`config.mk`:
```
export PLATFORM = ihp-sg13g2
export DESIGN_NAME = pipe_hazard_ctrl
export DESIGN_NICKNAME = d
export VERILOG_FILES = /design/src/rtl/pipe_hazard_ctrl.sv
export SDC_FILE = /design/constraint.sdc
export NUM_CORES = 1
export LEC_CHECK = 0
export ABC_AREA = 0
export BUFFER_PORTS_ARGS = -buffer_cell sg13g2_buf_2
export CORE_ASPECT_RATIO = 1.5
export CORE_MARGIN = 20
export CORE_UTILIZATION = 40
export CTS_CLUSTER_DIAMETER = 80
export DETAILED_ROUTE_END_ITERATION = 8
export GPL_TIMING_DRIVEN = 0
export PLACE_DENSITY = 0.74
export SKIP_CTS_REPAIR_TIMING = 1
export SLEW_MARGIN = 40
export SYNTH_ARGS = -nofsm -noshare
export SYNTH_HDL_FRONTEND = slang
export SYNTH_SLANG_ARGS = --single-unit
export TNS_END_PERCENT = 100
```
`constraint.sdc`:
```
create_clock -name clk -period 1.3 [get_ports clk]
set_input_delay 0.065 -clock clk [delete_from_list [all_inputs] [get_ports clk]]
set_output_delay 0.065 -clock clk [all_outputs]
set_load 0.1 [all_outputs]
```
`src/rtl/pipe_hazard_ctrl.sv`:
```
// rtl/pipe_hazard_ctrl.sv - load-use stall, memory-wait/timeout and branch-flush sequencing with EXE forwarding
// Optional feature macro: HAZARD_PERF_CNT_EN (performance counters).
module pipe_hazard_ctrl #(
    parameter int REG_W        = 4,
    parameter int FLUSH_CYCLES = 1,
    parameter int MEM_TIMEOUT  = 15,
    parameter int CNT_W        = 16
) (
    input  logic             clk,
    input  logic             rst,
    input  logic             forward_en,
    input  logic [REG_W-1:0] src1_id,
    input  logic [REG_W-1:0] src2_id,
    input  logic             two_src_id,
    input  logic [REG_W-1:0] exe_dest,
    input  logic [REG_W-1:0] mem_dest,
    input  logic [REG_W-1:0] wb_dest,
    input  logic             exe_wb_en,
    input  logic             mem_wb_en,
    input  logic             wb_wb_en,
    input  logic             exe_mem_r_en,
    input  logic             mem_access,
    input  logic             mem_ready,
    input  logic             branch_taken,
    output logic             freeze_front,
    output logic             clr_id_exe,
    output logic             flush_if_id,
    output logic             freeze_back,
    output logic [1:0]       sel_src1,
    output logic [1:0]       sel_src2,
    output logic             mem_err,
    output logic [CNT_W-1:0] stall_cnt,
    output logic [CNT_W-1:0] flush_cnt,
    output logic [CNT_W-1:0] memwait_cnt
);

    typedef enum logic [1:0] {
        ST_RUN,
        ST_MEMWAIT,
        ST_FLUSH,
        ST_TIMEOUT_REL
    } state_t;

    localparam logic [2:0] FLUSH_LOAD  = 3'(FLUSH_CYCLES - 1);
    localparam bit         LONG_FLUSH  = (FLUSH_CYCLES > 1);
    localparam logic [8:0] TIMEOUT_LIM = 9'(MEM_TIMEOUT);

    state_t           state_q, state_d;
    logic [7:0]       wait_cnt_q, wait_cnt_d;
    logic [2:0]       fl_cnt_q, fl_cnt_d;
    logic             mem_err_q, mem_err_d;
    logic [REG_W-1:0] src1_exe_q, src1_exe_d;
    logic [REG_W-1:0] src2_exe_q, src2_exe_d;
    logic             v1_exe_q, v1_exe_d;
    logic             v2_exe_q, v2_exe_d;

    logic       haz1, haz2, hazard;
    logic       mem_stall, flush_active;
    logic       fb_raw, ff_raw, fl_raw, clr_raw;
    logic [1:0] sel1_raw, sel2_raw;

    always_comb begin
        if (forward_en) begin
            haz1 = exe_mem_r_en & exe_wb_en & (exe_dest == src1_id);
            haz2 = exe_mem_r_en & exe_wb_en & (exe_dest == src2_id);
        end else begin
            haz1 = (exe_wb_en & (exe_dest == src1_id)) | (mem_wb_en & (mem_dest == src1_id));
            haz2 = (exe_wb_en & (exe_dest == src2_id)) | (mem_wb_en & (mem_dest == src2_id));
        end
        hazard = haz1 | (haz2 & two_src_id);
    end

    // The release cycle after a timeout must not re-stall even if memory is still busy.
    assign mem_stall    = mem_access & ~mem_ready & (state_q != ST_TIMEOUT_REL);
    assign flush_active = branch_taken | (state_q == ST_FLUSH);

    assign fb_raw  = mem_stall;
    assign ff_raw  = mem_stall | (hazard & ~flush_active);
    assign fl_raw  = flush_active & ~mem_stall;
    assign clr_raw = ~mem_stall & (flush_active | hazard);

    always_comb begin
        sel1_raw = 2'b00;
        sel2_raw = 2'b00;
        if (forward_en & v1_exe_q & mem_wb_en & (mem_dest == src1_exe_q)) begin
            sel1_raw = 2'b01;
        end else if (forward_en & v1_exe_q & wb_wb_en & (wb_dest == src1_exe_q)) begin
            sel1_raw = 2'b10;
        end
        if (forward_en & v2_exe_q & mem_wb_en & (mem_dest == src2_exe_q)) begin
            sel2_raw = 2'b01;
        end else if (forward_en & v2_exe_q & wb_wb_en & (wb_dest == src2_exe_q)) begin
            sel2_raw = 2'b10;
        end
    end

    assign freeze_back  = rst & fb_raw;
    assign freeze_front = rst & ff_raw;
    assign flush_if_id  = rst & fl_raw;
    assign clr_id_exe   = rst & clr_raw;
    assign sel_src1     = rst ? sel1_raw : 2'b00;
    assign sel_src2     = rst ? sel2_raw : 2'b00;
    assign mem_err      = mem_err_q;

    always_comb begin
        state_d    = state_q;
        wait_cnt_d = wait_cnt_q;
        fl_cnt_d   = fl_cnt_q;
        mem_err_d  = mem_err_q;
        case (state_q)
            ST_RUN, ST_TIMEOUT_REL: begin
                if (mem_stall) begin
                    wait_cnt_d = 8'd0;
                    if (TIMEOUT_LIM <= 9'd1) begin
                        state_d   = ST_TIMEOUT_REL;
                        mem_err_d = 1'b1;
                    end else begin
                        state_d = ST_MEMWAIT;
                    end
                end else if (branch_taken && LONG_FLUSH) begin
                    state_d  = ST_FLUSH;
                    fl_cnt_d = FLUSH_LOAD;
                end else begin
                    state_d = ST_RUN;
                end
            end
            ST_MEMWAIT: begin
                if (!mem_stall) begin
                    if (branch_taken && LONG_FLUSH) begin
                        state_d  = ST_FLUSH;
                        fl_cnt_d = FLUSH_LOAD;
                    end else begin
                        state_d = ST_RUN;
                    end
                // wait_cnt counts MEMWAIT cycles; +2 adds the entry cycle and this one.
                end else if (({1'b0, wait_cnt_q} + 9'd2) >= TIMEOUT_LIM) begin
                    state_d   = ST_TIMEOUT_REL;
                    mem_err_d = 1'b1;
                end else begin
                    wait_cnt_d = wait_cnt_q + 8'd1;
                end
            end
            ST_FLUSH: begin
                if (!mem_stall) begin
                    if (branch_taken && LONG_FLUSH) begin
                        fl_cnt_d = FLUSH_LOAD;
                    end else if (fl_cnt_q <= 3'd1) begin
                        state_d = ST_RUN;
                    end else begin
                        fl_cnt_d = fl_cnt_q - 3'd1;
                    end
                end
            end
            default: state_d = ST_RUN;
        endcase
    end

    always_comb begin
        src1_exe_d = src1_exe_q;
        src2_exe_d = src2_exe_q;
        v1_exe_d   = v1_exe_q;
        v2_exe_d   = v2_exe_q;
        if (!fb_raw) begin
            src1_exe_d = src1_id;
            src2_exe_d = src2_id;
            v1_exe_d   = ~clr_raw;
            v2_exe_d   = two_src_id & ~clr_raw;
        end
    end

    always_ff @(posedge clk) begin
        if (!rst) begin
            state_q    <= ST_RUN;
            wait_cnt_q <= 8'd0;
            fl_cnt_q   <= 3'd0;
            mem_err_q  <= 1'b0;
            src1_exe_q <= '0;
            src2_exe_q <= '0;
            v1_exe_q   <= 1'b0;
            v2_exe_q   <= 1'b0;
        end else begin
            state_q    <= state_d;
            wait_cnt_q <= wait_cnt_d;
            fl_cnt_q   <= fl_cnt_d;
            mem_err_q  <= mem_err_d;
            src1_exe_q <= src1_exe_d;
            src2_exe_q <= src2_exe_d;
            v1_exe_q   <= v1_exe_d;
            v2_exe_q   <= v2_exe_d;
        end
    end

`ifdef HAZARD_PERF_CNT_EN
    logic [CNT_W-1:0] stall_cnt_q, stall_cnt_d;
    logic [CNT_W-1:0] flush_cnt_q, flush_cnt_d;
    logic [CNT_W-1:0] memwait_cnt_q, memwait_cnt_d;
    logic             branch_prev_q, branch_prev_d;

    always_comb begin
        stall_cnt_d   = stall_cnt_q;
        flush_cnt_d   = flush_cnt_q;
        memwait_cnt_d = memwait_cnt_q;
        branch_prev_d = branch_taken;
        if (ff_raw && (stall_cnt_q != '1)) begin
            stall_cnt_d = stall_cnt_q + 1'b1;
        end
        if (branch_taken && !branch_prev_q && (flush_cnt_q != '1)) begin
            flush_cnt_d = flush_cnt_q + 1'b1;
        end
        if (mem_stall && (memwait_cnt_q != '1)) begin
            memwait_cnt_d = memwait_cnt_q + 1'b1;
        end
    end

    always_ff @(posedge clk) begin
        if (!rst) begin
            stall_cnt_q   <= '0;
            flush_cnt_q   <= '0;
            memwait_cnt_q <= '0;
            branch_prev_q <= 1'b0;
        end else begin
            stall_cnt_q   <= stall_cnt_d;
            flush_cnt_q   <= flush_cnt_d;
            memwait_cnt_q <= memwait_cnt_d;
            branch_prev_q <= branch_prev_d;
        end
    end

    assign stall_cnt   = stall_cnt_q;
    assign flush_cnt   = flush_cnt_q;
    assign memwait_cnt = memwait_cnt_q;
`else
    assign stall_cnt   = '0;
    assign flush_cnt   = '0;
    assign memwait_cnt = '0;
`endif

endmodule

```
==> results of run 1 <==
==> power by group <==
part | switching, mW | internal, mW
registers | 0.0162 | 1.02
logic | 0.398 | 0.112
clock network | 0.157 | 0.142
total | 0.572 | 1.27
==> flip-flops by register name (all words and copies together) (netlist names) <==
name,flops
fl_cnt_q,3
mem_err,1
src1_exe_q,4
src2_exe_q,4
state_q,2
v1_exe_q,1
v2_exe_q,1
wait_cnt_q,8
==> final cells by class <==
type | count | area, sq um | area share, %
clock buffer | 5 | 72.6 | 1.76
buffer | 51 | 374 | 9.07
timing repair buffer | 41 | 403 | 9.78
inverter | 7 | 38.1 | 0.925
tie | 72 | 523 | 12.7
sequential | 24 | 1180 | 28.6
multi-input combinational | 141 | 1530 | 37.2
==> critical path, cell delays in order (launching register included) <==
cell and delay (ps):
dfrbpq_1 220, xnor2_1 110, nand4_1 120, nor4_1 170, and2_1 140, buf_2 210
==> cell families after synthesis <==
family | Yosys count
AOI/OAI and AO/OA | 31
and+or+nand+nor | 75
other | 2
muxes | 1
xor gates and xnor gates | 34
buffers and inverters | 58
DFF | 24
==> metrics by stage <==
stage,instances,hold WS (ps),instance area (sq um)
after floorplan,295,175,3630
after global placement,333,270,3970
after detailed placement,336,274,3990
after CTS,341,67.7,4070
after global routing,341,69.1,4120
final,341,72.4,4120
==> Yosys cell counts, types with 3 or more instances <==
| cell type | number |
|---|---|
| buf_1 | 49 |
| xor2_1 | 26 |
| dfrbpq_1 | 24 |
| nand2_1 | 22 |
| a21oi_1 | 17 |
| nor2_1 | 10 |
| and2_1 | 8 |
| xnor2_1 | 8 |
| inv_1 | 7 |
| nor3_1 | 7 |
| a21o_1 | 5 |
| nand3_1 | 5 |
| o21ai_1 | 5 |
| nand4_1 | 4 |
| nor2b_1 | 4 |
| nor4_1 | 4 |
| nand2b_1 | 3 |
==> metal layers <==
layer | routed length [um] | up-vias
Metal3 | 2700 | 17
Metal5 | 0 | -
Metal4 | 170 | 0
Metal1 | - | 872
Metal2 | 4120 | 620
==> path summary, 6_finish.rpt <==
check / from / end / slack (ps) / depth (start not counted)
setup / recovery: src2_exe_q[0] / sel_src2[0] / 70 / 5
hold reg to reg: fl_cnt_q[2] / fl_cnt_q[2] / 280 / 1
setup reg to reg: wait_cnt_q[6] / wait_cnt_q[1] / 320 / 5
hold / removal: src2_id[1] / src2_exe_q[1] / 70 / 3
==> results.toml, run 1 <==
[outcome]
status = "completed"

[critical_path]
crit_path_max_fanout = 3
setup.worst_path.class = "reg -> out"
endpoint_arrival_time_on_the_critical_path_ps = 1170
cp.required_ps = 1240
endpoint_kind = "primary output"
setup.worst_path.start_class = "flip-flop"

[floorplan]
die_height_um = 148
die_x_um = 112
start_util_pct = 42.6
core-area_sq_um = 7300
tap-cell-count = 0
placement_rows = 27
die_area_sq_um = 16600
pin_count = 88

[routing]
dr.first_iter.drc_count = 84
route.detailed.vias_per_inst = 4.43
post_drt_wl_per_cell_um = 20.5
routed_wl_um = 6990
num_vias = 1509
antenna_left = 0
drt_pre_antenna_iters = 4
drc = 0

[power_and_ir_drop]
worst_vdd_rail_ir_drop_v = 0.00431
leakagePower_nw = 212
fin_total_pwr_mw = 1.85
power_density_nw_per_um2 = 448

[clock_tree]
clock_latency_reported_for_the_late_side_of_the_worst_skew_pair_ps = 190
cts_sinks = 24
cts-htree-levels = 2
ctsRootBufferMaster = "buf_4"
clkSlewWorstSetupHoldPaths_ps = 50
cts_buf_count = 5
cts.path.max_buffers = 2
cts_tree = "built"

[finish]
final_nets = 374
leading_cell_types_in_the_layout_fill_and_taps_excluded = "buf_1, tielo, buf_2"
fillCellCount = 440
antenna_diode_count = 0
syn2layout_area_growth_pct = 32.6
drive_gt1_share_pct = 16.7
final_cell_utilization_of_the_core_pct = 56.5
mostFrequentLayoutCell = "buf_1"

[synthesis]
synthSimpleGateAreaFrac_pct = 21.9
top_area_cell_type_share_of_the_netlist_area_pct = 37.8
netlist_instances = 225
muxShareOfSynthArea_pct = 0.584
synth_comb_area_leader = "simple AND/OR/NAND/NOR gates"
seq_area_frac_synth_pct = 37.8
compound_gate_fraction_of_synth_area_pct = 10.1
synthesis_warnings = 1
yosys.cell_types.count = 29
post_synth_instance_area_sq_um = 3110
syn_avg_cell_area_sq_um = 13.8
postSynth.topFlopCell = "dfrbpq_1"
synthXorXnorAreaFrac_pct = 15.9
post_synthesis_sequential_element_count = 24
synth_top_area_cell = "dfrbpq_1"
synth_top_cells_by_area = "dfrbpq_1, xor2_1, buf_1"

[sta]
setup-tns-final_ps = 0
finalCritPeriodShare_pct = 94.9
setup_ws_ps = 65.9
finalHoldViolations = 0
tightest_slew_ps = 219
max_freq_mhz = 810
max-slew-margin-rel_pct = 91.3
rsz0062_at_grt = "true"
final_max_slew_viol_count = 0
final_period_minus_worst_setup_slack_ps = 1230
drv_fanout = 0
worst_clock_skew_ps = 3.01
setup_violations = 0

[place]
hpwlAfterDp_um = 6160
gp_routability_congestion = 0.553
port_buffers = 38
place_worst_setup_slack_ps = 96.3

[job]
max_cap_viol_count = 0

[worst_hold_path]
holdCritPathClass = "in -> reg"

[grt]
globalRoutemetal4Util_pct = 0
grt_pass1_vias = 1549
grt_use_metal2_pct = 17.9
grt-ovfl-total = 0
global_route.usage.metal3_pct = 7.73
gr-usage-all-layers_pct = 6.08
wire_length_of_the_first_global_routing_pass_um = 10600
grt_max_degree = 9
most_utilized_layer_in_the_global_route_result = "Metal2"
grt_antenna_before_repair = 0
No activity file was read; power rests on OpenSTA's default activity.
==> inputs of run 2 (changes only) <==
Settings changed: SETUP_SLACK_MARGIN set to 0.1.
==> results.toml, run 2 (same netlist as run 1, synthesis figures left out) <==
[outcome]
status = "completed"

[critical_path]
reg2regPathDepth = 5
cp.buffers_inverters = 1
cp.required_ps = 1240
regToRegEndpoint = "wait_cnt_q[1]"
crit_path_max_fanout = 3
critical_path.cell_chain = "xnor2_1, nand4_1, nor4_2, and2_1, buf_8"
setup.worst_path.class = "reg -> out"
r2r_setup_slack_ps = 330
worst_r2r_startpoint = "wait_cnt_q[7]"
endpoint_arrival_time_on_the_critical_path_ps = 1100
critical_path_depth = 5
endpoint_kind = "primary output"
critical-path-max-stage-delay_ps = 210
critPathTopFamily = "simple AND/OR/NAND/NOR gates"
cp_slowest_cell = "dfrbpq_2"
setup.worst_path.start_class = "flip-flop"

[grt]
global_route.usage.metal3_pct = 8.39
wire_length_of_the_first_global_routing_pass_um = 10500
gr-usage-all-layers_pct = 5.89
grt_pass1_vias = 1590
grt-ovfl-total = 0
grt_antenna_before_repair = 0
grt_max_degree = 9
grt_use_metal2_pct = 16.2
most_utilized_layer_in_the_global_route_result = "Metal2"
globalRoutemetal4Util_pct = 0

[worst_hold_path]
hold_path_depth = 3
holdCritPathClass = "in -> reg"
worstHoldStart = "src1_id[3]"
worst_hold_path.endpoint = "src1_exe_q[3]"

[power_and_ir_drop]
sequential_power_share_pct = 55.7
power_frac_comb_pct = 27.9
intPower_mw = 1.28
netSwitchingPower_uw = 581
leakagePower_nw = 211
clock_power_share_pct = 16.3
fin_total_pwr_mw = 1.86
power_density_nw_per_um2 = 441
worst_vdd_rail_ir_drop_v = 0.00866
switching_share_pct = 31.2

[finish]
leading_cell_types_in_the_layout_fill_and_taps_excluded = "buf_1, tielo, buf_2"
antenna_diode_count = 0
post_layout_nonfiller_instances = 344
registers.top_by_ff_count = "wait_cnt_q"
final_cell_utilization_of_the_core_pct = 57.8
reg.largest.list = "wait_cnt_q (8), src1_exe_q (4), src2_exe_q (4)"
syn2layout_area_growth_pct = 35.7
mostFrequentLayoutCell = "buf_1"
flip_flop_count_of_the_largest_register_after_layout = 8
final_nets = 377
drive_gt1_share_pct = 18.6
final_cell_area_sq_um = 4220

[sta]
drv_fanout = 0
finalCritPeriodShare_pct = 90.0
rsz0062_at_grt = "true"
final_period_minus_worst_setup_slack_ps = 1170
finalHoldViolations = 0
setup_violations = 0
worst_clock_skew_ps = 1.63
final_max_slew_viol_count = 0
tightest_slew_ps = 218
max_freq_mhz = 855
max-slew-margin-rel_pct = 91.3
setup_ws_ps = 130

[place]
port_buffers = 38
gp_routability_congestion = 0.573
dpl.cell_count = 336
place_worst_setup_slack_ps = 100
dpl-instance-area_sq_um = 4000
hpwlAfterDp_um = 6130

[routing]
drc = 0
routed_wl_um = 7120
post_drt_wl_per_cell_um = 20.7
num_vias = 1563
antenna_left = 0
route.detailed.vias_per_inst = 4.54
drt_pre_antenna_iters = 4
dr.first_iter.drc_count = 77

[floorplan]
die_height_um = 148
pin_count = 88
placement_rows = 27
die_x_um = 112
core-area_sq_um = 7300
die_area_sq_um = 16600
start_util_pct = 42.6
tap-cell-count = 0

[clock_tree]
clock_latency_reported_for_the_late_side_of_the_worst_skew_pair_ps = 190
cts-htree-levels = 2
cts_tree = "built"
cts_buf_count = 5
clkSlewWorstSetupHoldPaths_ps = 50
cts_sinks = 24
ctsRootBufferMaster = "buf_4"
cts.path.max_buffers = 2

[job]
max_cap_viol_count = 0
[run 2: how the worst max path moves through the flow]
stage / startpoint / to
after CTS: state_q[0] / clr_id_exe
final: src1_exe_q[2] / sel_src1[0]
after global placement: mem_dest[0] / freeze_front
after detailed placement: state_q[0] / clr_id_exe
after floorplan: state_q[0] / clr_id_exe
after global routing: src1_exe_q[2] / sel_src1[0]
[run 2: stage by stage]
step / hold WS [ps] / setup TNS [ps]
global placement: 269 / 0
global route: 68.0 / 0
detailed placement: 274 / 0
finish: 67.7 / 0
floorplan: 175 / 0
CTS: 65.8 / -376
[run 2: area by class of cell]
| cell class | instances | area [sq um] |
|---|---|---|
| clock buffers | 5 | 72.6 |
| inverters | 7 | 38.1 |
| repair buffers | 44 | 470 |
| flip-flops and latches | 24 | 1180 |
| tie cells | 72 | 523 |
| plain buffers | 51 | 374 |
| fillers | 425 | 3080 |
| multi-input cells | 141 | 1560 |
[run 2: worst register-to-register path: stages (launching register included)]
cell	delay (ps)
dfrbpq_1	190
nor4_2	150
o21ai_1	120
a21oi_2	130
mux2_1	180
a21oi_1	70
[run 2: metal layers]
layer	wire (um)	vias to the layer above
Metal2	4170	664
Metal1	-	878
Metal5	0	-
Metal4	138	0
Metal3	2810	21
[run 2: power groups by stage]
| stage | clock, mW | sequential [mW] | combinational [mW] |
|---|---|---|---|
| after detailed placement | 0 | 1.05 | 0.492 |
| final | 0.304 | 1.04 | 0.520 |
| after CTS | 0.316 | 1.04 | 0.492 |
| after global placement | 0 | 1.05 | 0.487 |
| after floorplan | 0 | 1.04 | 0.418 |
| after global routing | 0.336 | 1.04 | 0.550 |
==> inputs of run 3 (changes only) <==
==> constraint.sdc (replaced) <==
create_clock -name clk -period 1.3 [get_ports clk]
set_input_delay 0.195 -clock clk [delete_from_list [all_inputs] [get_ports clk]]
set_output_delay 0.195 -clock clk [all_outputs]
set_load 0.1 [all_outputs]
==> results.toml, run 3 (same netlist as run 1, synthesis figures left out) <==
[outcome]
status = "finished, violations left"
violations = "negative setup slack"

[critical_path]
setup.worst_path.start_class = "flip-flop"
crit_path_max_fanout = 3
cp.required_ps = 1110
setup.worst_path.class = "reg -> out"
endpoint_arrival_time_on_the_critical_path_ps = 1110
endpoint_kind = "primary output"

[finish]
final_nets = 387
post_layout_nonfiller_instances = 354
antenna_diode_count = 0
leading_cell_types_in_the_layout_fill_and_taps_excluded = "buf_1, tielo, buf_2"
fillCellCount = 417
reg.largest.list = "wait_cnt_q (8), src1_exe_q (4), src2_exe_q (4)"
syn2layout_area_growth_pct = 45.5
registers.top_by_ff_count = "wait_cnt_q"
drive_gt1_share_pct = 20.3
mostFrequentLayoutCell = "buf_1"
multiInputGateArea_sq_um = 1610
flip_flop_count_of_the_largest_register_after_layout = 8
sequential_cell_area_sq_um = 1180

[power_and_ir_drop]
power_frac_comb_pct = 29.4
power_density_nw_per_um2 = 420
clock_power_share_pct = 16.0
fin_total_pwr_mw = 1.90
intPower_mw = 1.31
switching_share_pct = 31.2
leakagePower_nw = 195
sequential_power_share_pct = 54.6
netSwitchingPower_uw = 593
worst_vdd_rail_ir_drop_v = 0.00744

[grt]
grt_pass1_vias = 1630
grt_max_degree = 9
grt_antenna_before_repair = 0
gr-usage-all-layers_pct = 6.16
grt-ovfl-total = 0
wire_length_of_the_first_global_routing_pass_um = 10900

[routing]
dr.first_iter.drc_count = 40
dr_wl_metal4_um = 268
drt_pre_antenna_iters = 4
routed-wl-metal3_um = 2810
drt-metal2-wl_um = 4560
antenna_left = 0
num_vias = 1591
post_drt_wl_per_cell_um = 21.6
route.detailed.vias_per_inst = 4.49
routed_wl_um = 7630
drc = 0

[sta]
tightest_slew_ps = 219
setup_ws_ps = -5.41
worst_clock_skew_ps = 7.66
setup_violations = 1
rsz0062_at_grt = "true"
drv_fanout = 0
max_freq_mhz = 766
finalCritPeriodShare_pct = 100
finalHoldViolations = 0
final_period_minus_worst_setup_slack_ps = 1310
max-slew-margin-rel_pct = 91.3
final_max_slew_viol_count = 0

[floorplan]
die_area_sq_um = 16600
start_util_pct = 42.6
core-area_sq_um = 7300
die_height_um = 148
placement_rows = 27
pin_count = 88
tap-cell-count = 0
die_x_um = 112

[place]
gp_routability_congestion = 0.543
port_buffers = 38
dpl.cell_count = 336
hpwlAfterDp_um = 6270

[worst_hold_path]
holdCritPathClass = "in -> reg"

[clock_tree]
cts.path.max_buffers = 2
cts_buf_count = 5
clock_latency_reported_for_the_late_side_of_the_worst_skew_pair_ps = 190
ctsRootBufferMaster = "buf_4"
clkSlewWorstSetupHoldPaths_ps = 50
cts-htree-levels = 2
cts_sinks = 24
cts_tree = "built"

[job]
max_cap_viol_count = 0
[run 3: path summary, 6_finish.rpt]
path                               startpoint            end  slack [ps]  cells past startpoint
worst max-delay path            src1_exe_q[2]    sel_src1[0]          -5                      5
worst min-delay path                      rst       v2_exe_q         180                      3
worst max register to register     state_q[1]  src1_exe_q[1]         330                      6
worst min register to register    fl_cnt_q[2]    fl_cnt_q[2]         290                      1
[run 3: final cells by class]
type,instances,share of cell area [%]
multi-input combinational,141,35.7
sequential,24,26.2
timing repair buffer,54,14.7
tie,72,11.6
buffer,51,9.39
clock buffer,5,1.61
inverter,7,0.843
[run 3: worst max-delay path, cell delays in order, from the launching register on]
cell and delay (ps):
dfrbpq_2 210, xnor2_1 100, nand4_1 150, nor4_2 200, and2_1 150, buf_8 110
[run 3: per-stage QoR]
stage / TNS, ps / util [%] / cell area, sq um / hold slack, ps / setup slack (ps)
CTS: -1210 / 56.4 / 4120 / 174 / -278
global placement: -86.3 / 55.1 / 4020 / 273 / -63.6
global route: -156 / 61.9 / 4520 / 172 / -76.1
floorplan: -156 / - / 3680 / 259 / -156
detailed placement: -278 / 55.4 / 4040 / 276 / -109
finish: -5.41 / 61.9 / 4520 / 182 / -5.41
[run 3: per-layer routing]
| layer | share of wire (%) | global-route usage (%) |
|---|---|---|
| Metal4 | 3.5 | 0.175 |
| Metal2 | 60 | 17.0 |
| Metal3 | 37 | 8.59 |
| Metal5 | 0 | 0 |
[run 3: power by group through the flow]
| stage | registers (mW) | clock network (mW) | logic, mW |
|---|---|---|---|
| final | 1.04 | 0.304 | 0.558 |
| after global routing | 1.04 | 0.343 | 0.589 |
| after CTS | 1.04 | 0.313 | 0.499 |
| after detailed placement | 1.05 | 0 | 0.499 |
| after global placement | 1.05 | 0 | 0.494 |
| after floorplan | 1.04 | 0 | 0.424 |
